$ cat config.mk
export PLATFORM = ihp-sg13g2
export DESIGN_NAME = alfa_cod
export DESIGN_NICKNAME = d
export VERILOG_FILES = /design/src/rtl/alfa_cod.sv
export SDC_FILE = /design/constraint.sdc
export NUM_CORES = 1
export LEC_CHECK = 0
export BUFFER_PORTS_ARGS = -buffer_cell sg13g2_buf_4
export CAP_MARGIN = 20
export CORE_ASPECT_RATIO = 0.9
export CORE_MARGIN = 22
export CORE_UTILIZATION = 30
export DETAILED_ROUTE_END_ITERATION = 16
export PLACE_DENSITY = 0.46
export SYNTH_ARGS = -nofsm -noshare
export SYNTH_HDL_FRONTEND = slang
export SYNTH_SLANG_ARGS = --single-unit
$ cat constraint.sdc
create_clock -name clock -period 1.4 [get_ports clock]
set_input_delay 0.07 -clock clock [delete_from_list [all_inputs] [get_ports clock]]
set_output_delay 0.07 -clock clock [all_outputs]
set_load 0.01 [all_outputs]
$ cat src/rtl/alfa_cod.sv
// Note-key encoder with debounce: priority-encodes the pressed key plus the sharp key into a
// 4-bit code, and accepts a new code only after it has held stable for DEBOUNCE edges.
module alfa_cod #(
  parameter int DEBOUNCE = 4
) (
  input  logic       clock,
  input  logic       reset,
  input  logic [6:0] teclas,
  input  logic       sustenido,
  output logic       Tom,
  output logic       notas1,
  output logic       notas2,
  output logic       notas3,
  output logic       valido
);

  typedef enum logic {OCIOSO, CONTANDO} state_t;

  localparam logic [3:0] CNT_LAST = 4'(DEBOUNCE - 1);

  state_t     state_reg, state_next;
  logic [3:0] s_reg, s_next;
  logic [3:0] cnt_reg, cnt_next;
  logic [3:0] o_reg, o_next;
  logic       valido_reg, valido_next;

  logic [2:0] n_raw;
  logic [3:0] r_code;

  // Scan from the top key down so the lowest-numbered pressed key wins.
  always_comb begin
    n_raw = 3'd0;
    for (int i = 6; i >= 0; i--) begin
      if (teclas[i]) n_raw = 3'(i + 1);
    end
  end

  // Silence is always code 0000, whatever the sharp key does.
  assign r_code = {(n_raw != 3'd0) & sustenido, n_raw};

  always_comb begin
    state_next  = state_reg;
    cnt_next    = cnt_reg;
    o_next      = o_reg;
    valido_next = 1'b0;
    s_next      = r_code;
    case (state_reg)
      OCIOSO: begin
        cnt_next = 4'd0;
        if (r_code != o_reg) state_next = CONTANDO;
      end
      CONTANDO: begin
        if (r_code == o_reg) begin
          state_next = OCIOSO;
          cnt_next   = 4'd0;
        end else if (r_code != s_reg) begin
          cnt_next = 4'd0;
        end else if (cnt_reg == CNT_LAST) begin
          o_next      = s_reg;
          state_next  = OCIOSO;
          cnt_next    = 4'd0;
          valido_next = (s_reg != 4'd0);
        end else begin
          cnt_next = cnt_reg + 4'd1;
        end
      end
      default: begin
        state_next = OCIOSO;
        cnt_next   = 4'd0;
      end
    endcase
  end

  always_ff @(posedge clock) begin
    if (reset) begin
      state_reg  <= OCIOSO;
      s_reg      <= 4'd0;
      cnt_reg    <= 4'd0;
      o_reg      <= 4'd0;
      valido_reg <= 1'b0;
    end else begin
      state_reg  <= state_next;
      s_reg      <= s_next;
      cnt_reg    <= cnt_next;
      o_reg      <= o_next;
      valido_reg <= valido_next;
    end
  end

  assign {Tom, notas3, notas2, notas1} = o_reg;
  assign valido = valido_reg;

endmodule

==> metrics.csv, run 1 <==
stage,metric,value,unit
clock_network,maximum count of clock buffers along a single path,2,
floorplan,Die Y,114,um
power,Static Leak,0.210,uW
power,worst supply voltage drop on vdd,4.21,mV
setup_path,cell at the slowest stage of the critical path,sg13g2_dfrbpq_2,
timing,Final Max Slew Viols,0,
setup_path,critical path cell sequence,"buf_1, nor2_1, nand4_1, and3_1, or4_1, nor3_2, mux2_1",
synth,count of unique library cells instantiated by Yosys,28,
synth,#FFs+latches synth,14,
route,count of unresolved DRC violations after routing,0,
placement,count of buffers from port buffering,14,
floorplan,number of I/O pins,15,
setup_path,worst path required time,1.46,ns
setup_path,worst flop-to-flop path endpoint,o_reg[0]$_SDFFE_PP0P_,
final_layout,final instance area,2000,um^2
clock_network,clock sink count,14,
route,Routed WL per cell,21.4,um
power,areal power density over the cells,396,nW/um^2
route,number of detailed-route iterations in the first pass,4,
synth,average instance area after synthesis,15.4,um^2
floorplan,Core Rows,18,
floorplan,die area,13900,um^2
grt,first-pass GRT wire length,5100,um
setup_path,maximum fanout count along the critical path,4,
setup_path,crit end category,register,
route,mean number of vias per cell,5.60,
outcome,status,completed,
final_layout,proportion of layout cells with a drive suffix above 1,17.7,%
floorplan,tapcells inserted,0,
timing,remaining max-slew budget at the tightest pin,88.0,%
timing,worst setup skew after layout,0.000342,ns
run,number of max-cap violations,0,
final_layout,NumNets Final,153,
grt,via count of the first global-routing pass,832,
hold_path,HP Start,reset,
synth,Yosys warning count,1,
floorplan,die extent in x,122,um
route,routed vias,790,
setup_path,critical path startpoint category,register,
setup_path,Crit Path Category,reg2reg,
timing,final count of negative-setup-slack endpoints,0,
placement,half-perimeter wire length of the detailed placement result,2510,um
final_layout,number of antenna diodes,0,
clock_network,CTS tree,built,
clock_network,# hold bufs at CTS,0,
placement,cell area reported after detailed placement,1940,um^2
clock_network,clock latency on the worst-skew pair,0.17,ns
setup_path,RR Startpoint,s_reg[3]$_SDFF_PP0_,
setup_path,slack of the worst reg-to-reg path,0.13,ns
timing,worst-margin pin slew,0.301,ns
grt,number of antenna violations at the first check in global routing,0,
grt,Overall Global Routing Usage,3.44,%
grt,pin count of the biggest net entering global routing,9,
final_layout,post-synthesis to final-layout area growth,23.0,%
route,number of violations reported at the end of detailed-routing iteration 0,57,
hold_path,path class of the lowest-slack min-delay path,in2reg,
hold_path,hold-critical path depth,2,
setup_path,critical path arrival,1.33,ns
setup_path,number of cells on the worst reg-to-reg path,7,
clock_network,clock input transition at the sequential cells of the worst setup and hold paths,0.05,ns
floorplan,initial standard-cell utilization of the core,31.0,%
synth,Synth Flop Type,sg13g2_dfrbpq_1,
timing,final setup slack of the worst path,0.131,ns
placement,final weighted congestion in routability-driven placement,0.471,
clock_network,CTS Root Buffer Type,sg13g2_buf_4,
synth,area of the mapped netlist,1630,um^2
route,DRT Wirelength,3020,um
setup_path,Worst path max stage delay,0.20,ns
timing,number of max-fanout violations in the final report,0,
timing,final critical path time including I/O delays and setup,1.27,ns
placement,placement-stage worst setup slack,-0.00756,ns
timing,number of endpoints with negative hold slack in the final report,0,
hold_path,endpoint with the worst hold slack,s_reg[3]$_SDFF_PP0_,
timing,final clock period utilization by the worst path,90.6,%
clock_network,H-tree levels,1,
grt,Overflow after GRT,0,
synth,proportion of synthesized chip area in sequential cells,42.1,%
timing,fmax,0.788,GHz
route,final antenna-violating net count,0,
timing,unrepaired setup endpoints after global routing,false,
synth,number of standard cells after synthesis,106,
floorplan,Floorplan Core Area,5260,um^2
clock_network,TritonCTS buffer count,3,
where the power goes:
part	total (uW)	internal, uW	switching, uW
sequential	553	547	5.43
clock	160	79.1	80.9
combinational	78.9	36.5	42.4
total	792	663	129
layer usage:
metal / up-vias / GRT usage, % / routed length [um]
Metal1: 438 / - / -
Metal2: 348 / 8.67 / 1640
Metal3: 4 / 5.48 / 1370
Metal4: 0 / 0 / 15
Metal5: - / 0 / 0
cell usage after synthesis, types with 4 or more instances:
| library cell | number | area [um^2] |
|---|---|---|
| sg13g2_inv_1 | 7 | 38.1 |
| sg13g2_nor3_1 | 7 | 63.5 |
| sg13g2_dfrbpq_1 | 14 | 686 |
| sg13g2_nor2b_1 | 7 | 63.5 |
| sg13g2_o21ai_1 | 7 | 63.5 |
| sg13g2_nor4_1 | 4 | 43.5 |
| sg13g2_mux2_1 | 4 | 72.6 |
| sg13g2_xnor2_1 | 5 | 72.6 |
| sg13g2_nor2_1 | 15 | 109 |
worst max-delay path by stage:
stage | from | slack, ns | endpoint | cells after the start
3_5_place_dp | teclas[6] | -0.008 | o_reg[0]$_SDFFE_PP0P_ | 7
5_1_grt | s_reg[3]$_SDFF_PP0_ | 0.02 | o_reg[1]$_SDFFE_PP0P_ | 6
3_3_place_gp | teclas[6] | -0.004 | o_reg[3]$_SDFFE_PP0P_ | 7
4_1_cts | s_reg[3]$_SDFF_PP0_ | 0.09 | o_reg[0]$_SDFFE_PP0P_ | 6
6_report | s_reg[3]$_SDFF_PP0_ | 0.13 | o_reg[0]$_SDFFE_PP0P_ | 7
2_1_floorplan | s_reg[3]$_SDFF_PP0_ | 0.23 | o_reg[0]$_SDFFE_PP0P_ | 6
kinds of logic (layout without fill, tap and decap cells):
logic type / after synthesis / after routing / share of synthesized area [%]
other: 1 / 14 / 0.446
muxes: 4 / 4 / 4.46
xor gates and xnor gates: 5 / 5 / 4.46
buffers and inverters: 10 / 32 / 4.35
DFF: 14 / 14 / 42.1
and+or+nand+nor: 60 / 60 / 36.5
AOI/OAI and AO/OA: 12 / 12 / 7.69
critical path: cells and delay by family (launching register included):
kind                   cells  cell delay [ns]
and+or+nand+nor            5             0.67
DFF                        1             0.20
muxes                      1             0.20
buffers and inverters      1             0.09
layout by cell type (no fill, tap or decap), drive strengths merged:
master	n
xnor2	5
inv	8
o21ai	7
tiehi	14
a21oi	2
nand2b	3
a221oi	3
or4	3
nor3	9
buf	24
and2	3
nor2b	7
or3	3
or2	3
nor4	5
and4	1
dfrbpq	14
nand4	3
nor2	15
nand3	2
nand2	2
and3	1
mux2	4
layout make-up:
class	count	area, um^2
clock buffer	3	43.5
fill	346	3260
inverter	8	49.0
multi-input combinational	81	864
sequential	14	688
tie	14	102
timing repair buffer	21	256
through the flow:
| stage | power [uW] | hold WS, ns | TNS [ns] | std cells | utilization (%) |
|---|---|---|---|---|---|
| 6_report | 792 | 0.0506 | 0 | 141 | 38.1 |
| 3_5_place_dp | 636 | 0.235 | -0.0175 | 136 | 36.9 |
| 4_1_cts | 797 | 0.0420 | 0 | 139 | 37.8 |
| 3_3_place_gp | 637 | 0.238 | -0.0132 | 136 | 36.9 |
| 2_1_floorplan | 602 | 0.183 | 0 | 119 | - |
| 5_1_grt | 821 | 0.0423 | 0 | 141 | 38.1 |
what timing repair did:
item	in CTS	in global routing
gates resized for setup	0	1
setup buffers	0	2
setup endpoints to repair	0	4
hold endpoints to repair	0	0
Power figures use the tool's default switching activity.
==> run 2: changes to the inputs <==
Settings changed: CELL_PAD_IN_SITES_DETAIL_PLACEMENT set to 1, CELL_PAD_IN_SITES_GLOBAL_PLACEMENT set to 2, PLACE_DENSITY 0.46 to 0.66.
Clock period 1.4 ns to 1.3 ns, I/O delays scaled along.
==> run 2 against run 1 <==
- the run now ends with setup timing unresolved
- worst hold slack worse by 0.011 ns
- total power up 11%
- non-clock buffer count up 16
- register-to-register slack worse by 0.15 ns
- clock power up 11%
- routed wire length up 18%
- utilization up 2.9 points
- sequential power up 7.6%
- fmax down 3.6%
- clock skew up 0.0054 ns
- cell count up 11%
==> metrics.csv, run 2 (synthesis results as in run 1) <==
stage,metric,value,unit
timing,fmax,0.760,GHz
timing,tightest hold margin,0.0400,ns
final_layout,area taken by flip-flops and latches,691,um^2
floorplan,tapcells inserted,0,
final_layout,proportion of layout cells with a drive suffix above 1,19.7,%
route,final antenna-violating net count,0,
power,areal power density over the cells,407,nW/um^2
final_layout,final instance area,2150,um^2
timing,TNS Setup,-0.0553,ns
timing,Final Max Slew Viols,0,
grt,Overflow after GRT,0,
route,routed vias,873,
power,switching power share of the total,17.3,%
power,logic gate share of total power,11.8,%
placement,final weighted congestion in routability-driven placement,0.488,
setup_path,worst path required time,1.36,ns
route,number of violations reported at the end of detailed-routing iteration 0,51,
floorplan,number of I/O pins,15,
clock_network,# hold bufs at CTS,0,
final_layout,number of antenna diodes,0,
timing,worst-margin pin slew,0.299,ns
placement,half-perimeter wire length of the detailed placement result,2700,um
power,sequential power share,67.9,%
power,switching pwr,152,uW
final_layout,"leading cell type in the layout, fill and taps excluded",sg13g2_buf_1,
timing,final clock period utilization by the worst path,101,%
power,Internal Pwr Total,724,uW
floorplan,initial standard-cell utilization of the core,31.0,%
floorplan,die area,13900,um^2
outcome,violated checks,setup timing,
route,DRT Wirelength,3560,um
setup_path,critical path arrival,1.38,ns
final_layout,fillers,388,
timing,final setup slack of the worst path,-0.0155,ns
timing,final critical path time including I/O delays and setup,1.32,ns
clock_network,H-tree levels,1,
timing,remaining max-slew budget at the tightest pin,88.1,%
route,count of unresolved DRC violations after routing,0,
timing,worst setup skew after layout,0.00578,ns
clock_network,clock sink count,14,
clock_network,maximum count of clock buffers along a single path,2,
timing,number of max-fanout violations in the final report,0,
power,Final Power,876,uW
clock_network,clock latency on the worst-skew pair,0.18,ns
grt,via count of the first global-routing pass,928,
route,mean number of vias per cell,5.56,
final_layout,"top library cells by usage in the layout, fill and taps aside","sg13g2_buf_1 (20), sg13g2_buf_4 (17), sg13g2_nor2_1 (15), sg13g2_tiehi (14), sg13g2_dfrbpq_1 (11)",
final_layout,NumNets Final,169,
hold_path,path class of the lowest-slack min-delay path,in2reg,
final_layout,post-synthesis to final-layout area growth,32.2,%
timing,final count of negative-setup-slack endpoints,4,
power,clock share of power,20.3,%
setup_path,Crit Path Category,reg2reg,
setup_path,maximum fanout count along the critical path,4,
timing,number of endpoints with negative hold slack in the final report,0,
clock_network,clock input transition at the sequential cells of the worst setup and hold paths,0.05,ns
floorplan,Core Rows,18,
timing,unrepaired setup endpoints after global routing,true,
final_layout,total area of multi-input combinational cells,876,um^2
placement,count of buffers from port buffering,14,
setup_path,number of cells on the worst reg-to-reg path,8,
grt,Overall Global Routing Usage,3.76,%
setup_path,critical path startpoint category,register,
outcome,status,"complete, but fails checks",
setup_path,crit end category,register,
clock_network,CTS tree,built,
clock_network,CTS Root Buffer Type,sg13g2_buf_4,
grt,number of antenna violations at the first check in global routing,0,
power,worst supply voltage drop on vdd,1.65,mV
grt,pin count of the biggest net entering global routing,9,
power,Static Leak,0.188,uW
floorplan,Die Y,114,um
hold_path,hold-critical path depth,2,
floorplan,Floorplan Core Area,5260,um^2
floorplan,die extent in x,122,um
clock_network,TritonCTS buffer count,3,
route,number of detailed-route iterations in the first pass,4,
placement,cell area reported after detailed placement,2000,um^2
route,Routed WL per cell,22.6,um
run,number of max-cap violations,0,
grt,first-pass GRT wire length,5660,um
==> run 2: cell type report <==
| type | count | share of cell area (%) |
|---|---|---|
| repair buffers | 37 | 18.1 |
| tie cells | 14 | 4.72 |
| inverters | 8 | 2.28 |
| clock buffers | 3 | 2.02 |
| flip-flops and latches | 14 | 32.1 |
| multi-input cells | 81 | 40.7 |
==> run 2: path summary, 6_finish.rpt <==
path	to	slack (ns)	from
max	o_reg[1]$_SDFFE_PP0P_	-0.02	s_reg[3]$_SDFF_PP0_
min	s_reg[3]$_SDFF_PP0_	0.04	reset
max reg2reg	o_reg[1]$_SDFFE_PP0P_	-0.02	s_reg[3]$_SDFF_PP0_
min reg2reg	cnt_reg[0]$_SDFF_PP0_	0.30	cnt_reg[0]$_SDFF_PP0_
==> run 2: timing repair <==
item	CTS	global route
endpoints found under the setup margin	4	10
cloned	0	0
setup buffers	7	4
pin swaps	5	3
resized for setup	2	4
==> run 2: worst max-delay path: stages (launching register included) <==
cell and delay [ns]:
sg13g2_dfrbpq_2 0.20, sg13g2_xnor2_1 0.13, sg13g2_buf_1 0.10, sg13g2_nand4_1 0.10
sg13g2_and3_1 0.12, sg13g2_or4_1 0.17, sg13g2_nor3_2 0.11, sg13g2_buf_8 0.11
sg13g2_mux2_1 0.15
==> run 2: power by group through the flow <==
stage / Combinational, uW / Sequential (uW) / Clock, uW
floorplan: 47.0 / 601 / 0
global placement: 87.2 / 602 / 0
detailed placement: 87.6 / 602 / 0
CTS: 96.4 / 594 / 186
global route: 117 / 595 / 199
finish: 103 / 595 / 178
==> run 2: per-stage QoR <==
step	util (%)	cells	worst slack, ns
after global placement	38.0	144	-0.0782
after floorplan	-	119	0.134
after CTS	39.9	154	0.00621
after global routing	40.9	157	-0.0785
final	40.9	157	-0.0155
after detailed placement	38.0	144	-0.0952
==> run 2: routing by layer <==
layer	GRT usage, %	vias to the layer above	part of all wire, %	wire [um]
Metal1	-	473	-	-
Metal2	9.13	398	53	1880
Metal3	6.25	2	47	1670
Metal4	0	0	0.17	6
Metal5	0	-	0	0
==> run 3: changes to the inputs <==
Settings changed: ABC_AREA set to 1, PLACE_DENSITY 0.66 to 0.69.
==> run 3 against run 2 <==
- the flow now finishes without violations
- clock power shrank 4%
- sequential share of layout area grew 3.5 points
- via count shrank 22%
==> metrics.csv, run 3 <==
stage,metric,value,unit
setup_path,maximum fanout count along the critical path,4,
outcome,status,completed,
synth,top cell type's share of synthesized area,44.9,%
hold_path,endpoint with the worst hold slack,s_reg[0]$_SDFF_PP0_,
route,routed vias,679,
power,sequential power share,70.2,%
clock_network,clock sink count,14,
timing,final critical path time including I/O delays and setup,1.10,ns
final_layout,number of antenna diodes,0,
placement,half-perimeter wire length of the detailed placement result,2260,um
final_layout,post-synthesis to final-layout area growth,26.1,%
power,clock share of power,20.2,%
grt,number of antenna violations at the first check in global routing,0,
setup_path,slack of the worst reg-to-reg path,0.22,ns
route,number of violations reported at the end of detailed-routing iteration 0,11,
timing,worst setup skew after layout,0.000903,ns
timing,remaining max-slew budget at the tightest pin,91.9,%
final_layout,area taken by flip-flops and latches,686,um^2
synth,count of unique library cells instantiated by Yosys,18,
power,Static Leak,0.173,uW
clock_network,clock latency on the worst-skew pair,0.17,ns
run,number of max-cap violations,0,
clock_network,number of buffers inserted by post-CTS setup repair,0,
power,areal power density over the cells,438,nW/um^2
timing,final setup slack of the worst path,0.197,ns
clock_network,maximum count of clock buffers along a single path,2,
setup_path,RR Startpoint,s_reg[2]$_SDFF_PP0_,
clock_network,H-tree levels,1,
setup_path,CP dominant cell by count,sg13g2_nand2_2,
floorplan,tapcells inserted,0,
timing,TNS Setup,0,ns
final_layout,"top library cells by usage in the layout, fill and taps aside","sg13g2_nand2_1 (26), sg13g2_buf_4 (18), sg13g2_inv_1 (17), sg13g2_dfrbpq_1 (14), sg13g2_tiehi (14)",
setup_path,critical path cell sequence,"buf_4, nor2_2, inv_1, nand2_1, nand2_2, nor2_2, nand3_1, nand2_2, nand2_2, a21oi_2, buf_1, nand3_1, nor3_1",
timing,unrepaired setup endpoints after global routing,false,
setup_path,critical path arrival,1.14,ns
floorplan,initial standard-cell utilization of the core,31.7,%
placement,final weighted congestion in routability-driven placement,0.475,
setup_path,worst flop-to-flop path endpoint,cnt_reg[1]$_SDFF_PP0_,
power,worst supply voltage drop on vdd,1.30,mV
synth,average instance area after synthesis,13.8,um^2
hold_path,HP Start,reset,
final_layout,NumNets Final,160,
grt,Overflow after GRT,0,
final_layout,fillers,365,
synth,cell taking the most area after synthesis,sg13g2_dfrbpq_1,
clock_network,clock input transition at the sequential cells of the worst setup and hold paths,0.05,ns
setup_path,cell at the slowest stage of the critical path,sg13g2_nand3_1,
timing,tightest hold margin,0.0479,ns
clock_network,post-cts sizing count,0,
synth,most used standard cells in the synthesized netlist,"sg13g2_nand2_1 (26), sg13g2_inv_1 (17), sg13g2_dfrbpq_1 (14)",
timing,final clock period utilization by the worst path,84.9,%
timing,number of endpoints with negative hold slack in the final report,0,
timing,final count of negative-setup-slack endpoints,0,
route,count of unresolved DRC violations after routing,0,
grt,first-pass GRT wire length,4490,um
setup_path,worst path required time,1.34,ns
floorplan,die area,13300,um^2
floorplan,die extent in x,119,um
timing,Final Max Slew Viols,0,
setup_path,critical path startpoint category,input pin,
hold_path,hold-critical path depth,2,
route,number of detailed-route iterations in the first pass,3,
placement,count of buffers from port buffering,14,
floorplan,Floorplan Core Area,4810,um^2
hold_path,path class of the lowest-slack min-delay path,in2reg,
power,Internal Pwr Total,712,uW
synth,Synth Flop Type,sg13g2_dfrbpq_1,
timing,number of max-fanout violations in the final report,0,
synth,area of the mapped netlist,1530,um^2
power,logic gate share of total power,9.6,%
power,switching power share of the total,15.7,%
grt,via count of the first global-routing pass,754,
setup_path,Crit Path Category,in2reg,
clock_network,TritonCTS buffer count,3,
clock_network,CTS Root Buffer Type,sg13g2_buf_4,
synth,top-count cell post-synth,sg13g2_nand2_1,
grt,pin count of the biggest net entering global routing,8,
floorplan,Die Y,112,um
route,mean number of vias per cell,4.59,
synth,#FFs+latches synth,14,
setup_path,number of cells on the worst reg-to-reg path,9,
final_layout,total area of multi-input combinational cells,735,um^2
power,Final Power,845,uW
floorplan,number of I/O pins,15,
clock_network,# hold bufs at CTS,0,
final_layout,"leading cell type in the layout, fill and taps excluded",sg13g2_nand2_1,
clock_network,CTS tree,built,
synth,number of standard cells after synthesis,111,
synth,Yosys warning count,1,
route,DRT Wirelength,2630,um
grt,Overall Global Routing Usage,3.12,%
timing,worst-margin pin slew,0.203,ns
setup_path,Worst path max stage delay,0.19,ns
synth,proportion of synthesized chip area in sequential cells,44.9,%
timing,fmax,0.907,GHz
final_layout,proportion of layout cells with a drive suffix above 1,25.0,%
route,final antenna-violating net count,0,
setup_path,crit end category,register,
placement,placement-stage worst setup slack,0.00816,ns
power,switching pwr,133,uW
synth,biggest area contributors in the synthesized netlist,"sg13g2_dfrbpq_1 (45%), sg13g2_nand2_1 (12%), sg13g2_xnor2_1 (6.7%)",
floorplan,Core Rows,17,
route,Routed WL per cell,17.8,um
==> run 3: changes by cell type after synthesis, moves of 4 or more <==
cell	delta
sg13g2_nand3_1	+5
sg13g2_nand2_2	+8
sg13g2_nor2b_2	+5
sg13g2_mux2_1	-4
sg13g2_nor2_1	-4
sg13g2_inv_1	+10
sg13g2_nor2b_1	-5
sg13g2_o21ai_1	-7
sg13g2_nand2_1	+24
==> run 3: power by group through the flow <==
stage	clock network [uW]	logic [uW]	registers, uW
global route	201	92.0	592
CTS	185	81.7	592
finish	171	80.7	593
detailed placement	0	81.3	601
global placement	0	80.4	601
floorplan	0	50.1	600
==> run 3: worst max path at each step <==
stage	from	to	slack, ns	cells past startpoint
final	teclas[6]	cnt_reg[1]$_SDFF_PP0_	0.20	13
after global routing	teclas[6]	o_reg[0]$_SDFFE_PP0P_	0.07	15
after CTS	teclas[6]	o_reg[0]$_SDFFE_PP0P_	0.18	15
after detailed placement	teclas[6]	o_reg[2]$_SDFFE_PP0P_	0.008	15
after global placement	teclas[6]	o_reg[2]$_SDFFE_PP0P_	0.02	15
after floorplan	teclas[6]	o_reg[0]$_SDFFE_PP0P_	0.28	12
==> run 3: final cells by class <==
class	count	area share, %
sequential	14	35.6
multi-input combinational	78	38.1
tie	14	5.27
clock buffer	3	2.26
timing repair buffer	21	13.6
inverter	18	5.18
==> run 3: logic make-up (layout without fill, tap and decap cells) <==
logic type             count (synthesis)  after routing  share of synthesized area (%)
other                                  1             14                          0.475
flip-flops                            14             14                           44.9
AO/OA/AOI/OAI                          2              2                           1.54
buffers and inverters                 18             42                           6.53
XOR/XNOR                               7              7                           6.65
AND/OR/NAND/NOR                       69             69                           39.9
==> run 3: per-layer routing <==
metal,GRT usage [%],up-vias,wire length (um)
Metal3,4.91,0,1110
Metal5,0,-,0
Metal2,7.97,266,1530
Metal4,0,0,0
Metal1,-,413,-
==> run 3: per-stage QoR <==
step	area (um^2)	util [%]	std cells
after floorplan	1620	-	124
after global placement	1880	39.1	145
after detailed placement	1880	39.1	145
after CTS	1930	40.0	148
after global routing	1930	40.0	148
final	1930	40.0	148
==> run 3: worst max-delay path: cells and delay by family <==
family / cells / cell delay, ns
buf+inv: 3 / 0.18
simple gates: 9 / 0.84
compound gates: 1 / 0.07
